## src/rtl/multi_edge_filter_pkg.sv

```systemverilog
// Shared definitions for the multi-channel edge filter: event-select encodings
// and the sizing helper for the per-channel glitch-filter counter.
package multi_edge_filter_pkg;

  localparam logic [1:0] EDGE_NONE = 2'b00;
  localparam logic [1:0] EDGE_RISE = 2'b01;
  localparam logic [1:0] EDGE_FALL = 2'b10;
  localparam logic [1:0] EDGE_BOTH = 2'b11;

  function automatic int clog2(input int v);
    int r = 0;
    while ((1 << r) < v) r++;
    return r;
  endfunction

endpackage

```

## src/rtl/multi_edge_filter_if.sv

```systemverilog
// Bundle of the per-channel trigger inputs, controls and event outputs.
// master drives the trigger lines and controls, slave is the filter block.
interface multi_edge_filter_if #(
  parameter int CH    = 4,
  parameter int CNT_W = 16
);
  logic [CH-1:0]       pulse_in;
  logic [2*CH-1:0]     mode;
  logic [CH-1:0]       flag_clr;
  logic                cnt_clr;
  logic [CH-1:0]       level;
  logic [CH-1:0]       rise;
  logic [CH-1:0]       fall;
  logic [CH-1:0]       evt;
  logic [CH-1:0]       evt_flag;
  logic [CH*CNT_W-1:0] evt_cnt;

  modport master (
    output pulse_in, mode, flag_clr, cnt_clr,
    input  level, rise, fall, evt, evt_flag, evt_cnt
  );

  modport slave (
    input  pulse_in, mode, flag_clr, cnt_clr,
    output level, rise, fall, evt, evt_flag, evt_cnt
  );
endinterface

```

## src/rtl/edge_filter_chan.sv

```systemverilog
// One trigger channel: synchroniser, persistence filter, registered rise/fall/evt
// strobes, sticky event flag and saturating event counter.
module edge_filter_chan
  import multi_edge_filter_pkg::*;
#(
  parameter int SYNC_STAGES = 2,
  parameter int FILT_LEN    = 1,
  parameter int CNT_W       = 16
) (
  input  logic             clk,
  input  logic             rst,
  input  logic             i_pulse,
  input  logic [1:0]       i_mode,
  input  logic             i_flag_clr,
  input  logic             i_cnt_clr,
  output logic             o_level,
  output logic             o_rise,
  output logic             o_fall,
  output logic             o_evt,
  output logic             o_evt_flag,
  output logic [CNT_W-1:0] o_evt_cnt
);
  localparam int              FC_W    = clog2(FILT_LEN) + 1;
  localparam logic [FC_W-1:0] FC_LAST = FC_W'(FILT_LEN - 1);
  localparam logic [CNT_W-1:0] CNT_MAX = '1;

  logic [SYNC_STAGES-1:0] r_sync;
  logic [FC_W-1:0]        r_fc;
  logic                   r_level, r_rise, r_fall, r_evt, r_flag;
  logic [CNT_W-1:0]       r_cnt;

  logic w_s, w_update, w_rise_nxt, w_fall_nxt, w_rise_sel, w_fall_sel;

  assign w_s        = r_sync[SYNC_STAGES-1];
  // Level only moves once the mismatch has persisted for FILT_LEN cycles
  assign w_update   = (w_s != r_level) && (r_fc == FC_LAST);
  assign w_rise_nxt = w_update & w_s;
  assign w_fall_nxt = w_update & ~w_s;

  always_comb begin
    w_rise_sel = 1'b0;
    w_fall_sel = 1'b0;
    case (i_mode)
      EDGE_NONE: ;
      EDGE_RISE: w_rise_sel = 1'b1;
      EDGE_FALL: w_fall_sel = 1'b1;
      EDGE_BOTH: begin w_rise_sel = 1'b1; w_fall_sel = 1'b1; end
      default: ;
    endcase
  end

  always_ff @(posedge clk or posedge rst) begin
    if (rst) r_sync <= '0;
    else     r_sync <= {r_sync[SYNC_STAGES-2:0], i_pulse};
  end

  always_ff @(posedge clk or posedge rst) begin
    if (rst) begin
      r_fc    <= '0;
      r_level <= 1'b0;
    end else if (w_s == r_level) begin
      r_fc    <= '0;
    end else if (w_update) begin
      r_fc    <= '0;
      r_level <= w_s;
    end else begin
      r_fc    <= r_fc + FC_W'(1);
    end
  end

  always_ff @(posedge clk or posedge rst) begin
    if (rst) begin
      r_rise <= 1'b0;
      r_fall <= 1'b0;
      r_evt  <= 1'b0;
    end else begin
      r_rise <= w_rise_nxt;
      r_fall <= w_fall_nxt;
      r_evt  <= (w_rise_nxt & w_rise_sel) | (w_fall_nxt & w_fall_sel);
    end
  end

  // Set has priority over clear so a coincident event is never lost
  always_ff @(posedge clk or posedge rst) begin
    if (rst) r_flag <= 1'b0;
    else     r_flag <= r_evt | (r_flag & ~i_flag_clr);
  end

  always_ff @(posedge clk or posedge rst) begin
    if (rst)                            r_cnt <= '0;
    else if (i_cnt_clr)                 r_cnt <= '0;
    else if (r_evt && r_cnt != CNT_MAX) r_cnt <= r_cnt + CNT_W'(1);
  end

  assign o_level    = r_level;
  assign o_rise     = r_rise;
  assign o_fall     = r_fall;
  assign o_evt      = r_evt;
  assign o_evt_flag = r_flag;
  assign o_evt_cnt  = r_cnt;

endmodule

```

## src/rtl/multi_edge_filter.sv

```systemverilog
// CH independent trigger/gate channels; packs per-channel mode and counter
// slices onto the shared bus.
module multi_edge_filter
  import multi_edge_filter_pkg::*;
#(
  parameter int CH          = 4,
  parameter int SYNC_STAGES = 2,
  parameter int FILT_LEN    = 1,
  parameter int CNT_W       = 16
) (
  input  logic              clk,
  input  logic              rst,
  multi_edge_filter_if.slave bus
);
  logic [CH-1:0]            w_level, w_rise, w_fall, w_evt, w_flag;
  logic [CH-1:0][CNT_W-1:0] w_cnt;

  for (genvar g = 0; g < CH; g++) begin : g_ch
    edge_filter_chan #(
      .SYNC_STAGES(SYNC_STAGES),
      .FILT_LEN   (FILT_LEN),
      .CNT_W      (CNT_W)
    ) u_chan (
      .clk       (clk),
      .rst       (rst),
      .i_pulse   (bus.pulse_in[g]),
      .i_mode    (bus.mode[2*g +: 2]),
      .i_flag_clr(bus.flag_clr[g]),
      .i_cnt_clr (bus.cnt_clr),
      .o_level   (w_level[g]),
      .o_rise    (w_rise[g]),
      .o_fall    (w_fall[g]),
      .o_evt     (w_evt[g]),
      .o_evt_flag(w_flag[g]),
      .o_evt_cnt (w_cnt[g])
    );
  end

  assign bus.level    = w_level;
  assign bus.rise     = w_rise;
  assign bus.fall     = w_fall;
  assign bus.evt      = w_evt;
  assign bus.evt_flag = w_flag;
  assign bus.evt_cnt  = w_cnt;

endmodule

```

## src/flat_wrapper.sv

```systemverilog
// flat-port wrapper written by rule: the top's interface ports become plain ports
module multi_edge_filter_flat import multi_edge_filter_pkg::*;
#(
  parameter int CH          = 4,
  parameter int SYNC_STAGES = 2,
  parameter int FILT_LEN    = 1,
  parameter int CNT_W       = 16
)
  (clk, rst, bus_pulse_in, bus_mode, bus_flag_clr, bus_cnt_clr, bus_level, bus_rise, bus_fall, bus_evt, bus_evt_flag, bus_evt_cnt);
  multi_edge_filter_if #(.CH(CH), .CNT_W(CNT_W)) bus_i ();
  input  logic clk;
  input  logic rst;
  input wire logic [$bits(bus_i.pulse_in)-1:0] bus_pulse_in;
  input wire logic [$bits(bus_i.mode)-1:0] bus_mode;
  input wire logic [$bits(bus_i.flag_clr)-1:0] bus_flag_clr;
  input wire logic [$bits(bus_i.cnt_clr)-1:0] bus_cnt_clr;
  output wire logic [$bits(bus_i.level)-1:0] bus_level;
  output wire logic [$bits(bus_i.rise)-1:0] bus_rise;
  output wire logic [$bits(bus_i.fall)-1:0] bus_fall;
  output wire logic [$bits(bus_i.evt)-1:0] bus_evt;
  output wire logic [$bits(bus_i.evt_flag)-1:0] bus_evt_flag;
  output wire logic [$bits(bus_i.evt_cnt)-1:0] bus_evt_cnt;
  assign bus_i.pulse_in = bus_pulse_in;
  assign bus_i.mode = bus_mode;
  assign bus_i.flag_clr = bus_flag_clr;
  assign bus_i.cnt_clr = bus_cnt_clr;
  assign bus_level = bus_i.level;
  assign bus_rise = bus_i.rise;
  assign bus_fall = bus_i.fall;
  assign bus_evt = bus_i.evt;
  assign bus_evt_flag = bus_i.evt_flag;
  assign bus_evt_cnt = bus_i.evt_cnt;
  multi_edge_filter #(.CH(CH), .SYNC_STAGES(SYNC_STAGES), .FILT_LEN(FILT_LEN), .CNT_W(CNT_W)) u_core (.clk(clk), .rst(rst), .bus(bus_i));
endmodule
```

## config.mk

```make
export PLATFORM = asap7
export DESIGN_NAME = multi_edge_filter_flat
export DESIGN_NICKNAME = d
export VERILOG_FILES = /design/src/rtl/multi_edge_filter_pkg.sv /design/src/rtl/multi_edge_filter_if.sv /design/src/rtl/edge_filter_chan.sv /design/src/rtl/multi_edge_filter.sv /design/src/flat_wrapper.sv
export SDC_FILE = /design/constraint.sdc
export NUM_CORES = 1
export LEC_CHECK = 0
export ABC_CLOCK_PERIOD_IN_PS = 645
export BUFFER_PORTS_ARGS = -buffer_cell BUFx3_ASAP7_75t_R
export CORE_MARGIN = 2.5
export CORE_UTILIZATION = 60
export CORNER = BC
export CTS_CLUSTER_DIAMETER = 30
export DETAILED_ROUTE_END_ITERATION = 6
export MAX_ROUTING_LAYER = M5
export PLACE_DENSITY = 0.87
export SLEW_MARGIN = 5
export SYNTH_ARGS = -nofsm -noshare
export SYNTH_HDL_FRONTEND = slang
export SYNTH_SLANG_ARGS = --single-unit
```

## constraint.sdc

```tcl
# times in ps, capacitances in fF
create_clock -name clk -period 645 [get_ports clk]
set_input_delay 0 -clock clk [delete_from_list [all_inputs] [get_ports clk]]
set_output_delay 0 -clock clk [all_outputs]
set_load 0.5 [all_outputs]
```

==> results.sh <==
export IMPL_ys_warnings_count=1
export IMPL_coreArea_sq_um=108
export IMPL_rows=38
export IMPL_cts_max_level=3
export IMPL_r2r_slack_ps=388
export IMPL_post_cts_resized=0
export IMPL_first_global_vias=4620
export IMPL_drt_pre_antenna_iters=4
export IMPL_seq_area_sq_um=34.9
export IMPL_cp_arrival_ps=295
export IMPL_insertion_delay_ps=50
export IMPL_area_growth_pct=28.4
export IMPL_critPathTopFamily="simple AND/OR/NAND/NOR gates"
export IMPL_pin_count=103
export IMPL_synth_seq_area_share_pct=51.9
export IMPL_path_clk_slew_ps=32
export IMPL_die_h_um=15.6
export IMPL_cp_num_buf_inv=0
export IMPL_drive_gt1_share_pct=39.6
export IMPL_gr_total_overflow=0
export IMPL_cp_end_kind="register"
export IMPL_dr_total_vias=4919
export IMPL_synth_cells=462
export IMPL_cts_buffers=9
export IMPL_reg2regPathDepth=5
export IMPL_antennaDiodeCount=0
export IMPL_cap_violations=0
export IMPL_layout_setup_ws_ps=388
export IMPL_relSlewSlack_pct=49.3
export IMPL_layout_common_cells="104 x BUFx3, 98 x INVx1, 92 x DFFASRHQNx1, 92 x TIEHIx1, 80 x BUFx2"
export IMPL_max_freq_mhz=3880
export IMPL_preCtsSetupSlack_ps=392
export IMPL_multi_input_area_sq_um=25.3
export IMPL_place_hpwl_um=1040
export IMPL_post_cts_setup_buffers=0
export IMPL_cts_num_sinks=92
export IMPL_ant_nets=0
export IMPL_final_common_cell="BUFx3"
export IMPL_die_w_um=15.6
export IMPL_finalWirelength_um=1440
export IMPL_setup_viol=0
export IMPL_port_buffers=102
export IMPL_viasPerCell=6.28
export IMPL_start_util_pct=62.2
export IMPL_required_ps=683
export IMPL_avgSynthCellArea_sq_um=0.145
export IMPL_place_congestion=0.575
export IMPL_finalMaxSlewViolations=0
export IMPL_period_needed_ps=257
export IMPL_fin_worst_skew_ps=5.86
export IMPL_rsz0062_at_grt="false"
export IMPL_p_leak_uw=0.0420
export IMPL_fillerInstances=476
export IMPL_grt_pass1_wl_um=2260
export IMPL_worst_path_max_delay_cell="DFFASRHQNx1"
export IMPL_fin_tns_setup_ps=0
export IMPL_finalNetCount=722
export IMPL_post_drt_wl_per_cell_um=1.84
export IMPL_worstSetupStartpointType="register"
export IMPL_drt_iter0_drc=162
export IMPL_grt_max_degree=48
export IMPL_syn_area_sq_um=67.2
export IMPL_r2r_start="u_core.g_ch[1].u_chan.o_evt_cnt[0]$_DFFE_PP0P_"
export IMPL_finalCritPeriodShare_pct=39.9
export IMPL_grt_total_usage_pct=9.18
export IMPL_cts_tree="built"
export IMPL_synth_seq_cells=92
export IMPL_r2r_end="u_core.g_ch[1].u_chan.o_evt_cnt[3]$_DFFE_PP0P_"
export IMPL_drc=0
export IMPL_timing_hold_ws_ps=-1.19
export IMPL_cts_root_buf="BUFx2"
export IMPL_crit_type="reg2reg"
export IMPL_worstPathCellList="OR5x1 > OR4x1 > OA211x2 > XNOR2x2 > AND2x2"
export IMPL_final_hold_viol_count=1
export IMPL_min_path_type="in2async"
export IMPL_critPathMaxFanout=9
export IMPL_failed_checks="hold timing"
export IMPL_netlist_cell_type_count=26
export IMPL_status="complete, but fails checks"
export IMPL_cts_buffer_depth=2
export IMPL_dieArea_sq_um=243
export IMPL_p_per_area_nw_per_um2=3440
export IMPL_ir_drop_uv=1270
export IMPL_slowest_delay_ps=63
export IMPL_worst_slew_pin_transition_ps=162
[sequential cells by signal, summed over array words and instances (netlist names)]
register,flops
u_core.g_ch.u_chan.o_evt_cnt,64
u_core.g_ch.u_chan.r_sync,8
u_core.g_ch.u_chan.o_evt,4
u_core.g_ch.u_chan.o_evt_flag,4
u_core.g_ch.u_chan.o_fall,4
u_core.g_ch.u_chan.o_level,4
u_core.g_ch.u_chan.o_rise,4
[stage by stage]
stage | utilization [%] | instances | power [uW] | area [sq um] | hold WS (ps)
floorplan | - | 553 | 169 | 71.2 | -9.97
global placement | 73.9 | 698 | 177 | 79.8 | 0.253
detailed placement | 73.9 | 698 | 178 | 79.8 | 0.317
CTS | 79.9 | 783 | 297 | 86.3 | 2.44
global route | 79.9 | 783 | 305 | 86.3 | 1.58
finish | 79.9 | 783 | 297 | 86.3 | -1.19
[synthesized netlist by cell type (all sizes together)]
cell type / n / area (sq um)
BUF: 35 / 2.70
NAND2: 5 / 0.437
XNOR2: 25 / 4.01
DFFASRHQN: 92 / 34.9
OAI21: 27 / 3.15
AOI21: 6 / 0.700
NOR3: 4 / 0.642
AOI211: 4 / 0.700
OR5: 11 / 1.28
OR2: 12 / 1.08
INV: 99 / 4.33
OR3: 24 / 2.16
OR4: 17 / 1.74
AO21: 8 / 0.700
OA21: 10 / 1.02
AND4: 5 / 0.510
TIEHI: 1 / 0.0437
AND3: 22 / 1.92
AND2: 33 / 2.89
AO22: 4 / 0.525
NOR2: 10 / 0.875
OA211: 8 / 0.933
[timing repair]
item,in CTS,in global routing
hold buffers,70,0
hold endpoints to repair,66,0
endpoints found under the setup margin,0,0
[where the power goes]
| group | total [uW] | internal (uW) | switching (uW) |
|---|---|---|---|
| clock network | 113 | 41.2 | 72.1 |
| registers | 142 | 136 | 5.89 |
| logic | 42.2 | 20.3 | 21.8 |
| total | 297 | 197 | 99.8 |
[metal layers]
layer  routed length [um]  GRT usage, %  up-vias
M2                    442          13.2     2681
M7                      0             -        -
M1                      -             -     1853
M4                    161          3.07       83
M3                    770          15.5      302
M6                      0             -        0
M5                     65          2.36        0
[worst register-to-register path: stages (launching register included)]
cell and delay (ps):
DFFASRHQNx1 63, OR5x1 58, OR4x1 55, OA211x2 36, XNOR2x2 21, AND2x2 14
[layout make-up]
class / count / share of cell area (%)
flip-flops and latches: 92 / 40.4
multi-input cells: 235 / 29.3
repair buffers: 174 / 16.5
inverters: 99 / 5.03
tie cells: 92 / 4.66
well taps: 76 / 2.57
clock buffers: 12 / 1.32
clock inverters: 3 / 0.287
[kinds of logic after synthesis]
kind of cell	count (synthesis)	synth area share, %
AOI/OAI and AO/OA	67	11.5
xor gates and xnor gates	25	5.97
buffers and inverters	134	10.5
DFF	92	51.9
other	1	0.0651
and+or+nand+nor	143	20.1
[how the worst max path moves through the flow]
| stage | from | to | slack, ps | cells past startpoint |
|---|---|---|---|---|
| after floorplan | u_core.g_ch[1].u_chan.o_evt_cnt[0]$_DFFE_PP0P_ | u_core.g_ch[1].u_chan.o_evt_cnt[3]$_DFFE_PP0P_ | 425 | 7 |
| after global placement | u_core.g_ch[1].u_chan.o_evt_cnt[0]$_DFFE_PP0P_ | u_core.g_ch[1].u_chan.o_evt_cnt[3]$_DFFE_PP0P_ | 396 | 5 |
| after detailed placement | u_core.g_ch[1].u_chan.o_evt_cnt[0]$_DFFE_PP0P_ | u_core.g_ch[1].u_chan.o_evt_cnt[3]$_DFFE_PP0P_ | 392 | 5 |
| after CTS | u_core.g_ch[1].u_chan.o_evt_cnt[0]$_DFFE_PP0P_ | u_core.g_ch[1].u_chan.o_evt_cnt[3]$_DFFE_PP0P_ | 389 | 5 |
| after global routing | u_core.g_ch[1].u_chan.o_evt_cnt[0]$_DFFE_PP0P_ | u_core.g_ch[1].u_chan.o_evt_cnt[3]$_DFFE_PP0P_ | 383 | 5 |
| final | u_core.g_ch[1].u_chan.o_evt_cnt[0]$_DFFE_PP0P_ | u_core.g_ch[1].u_chan.o_evt_cnt[3]$_DFFE_PP0P_ | 388 | 5 |
Power figures use the tool's default switching activity.
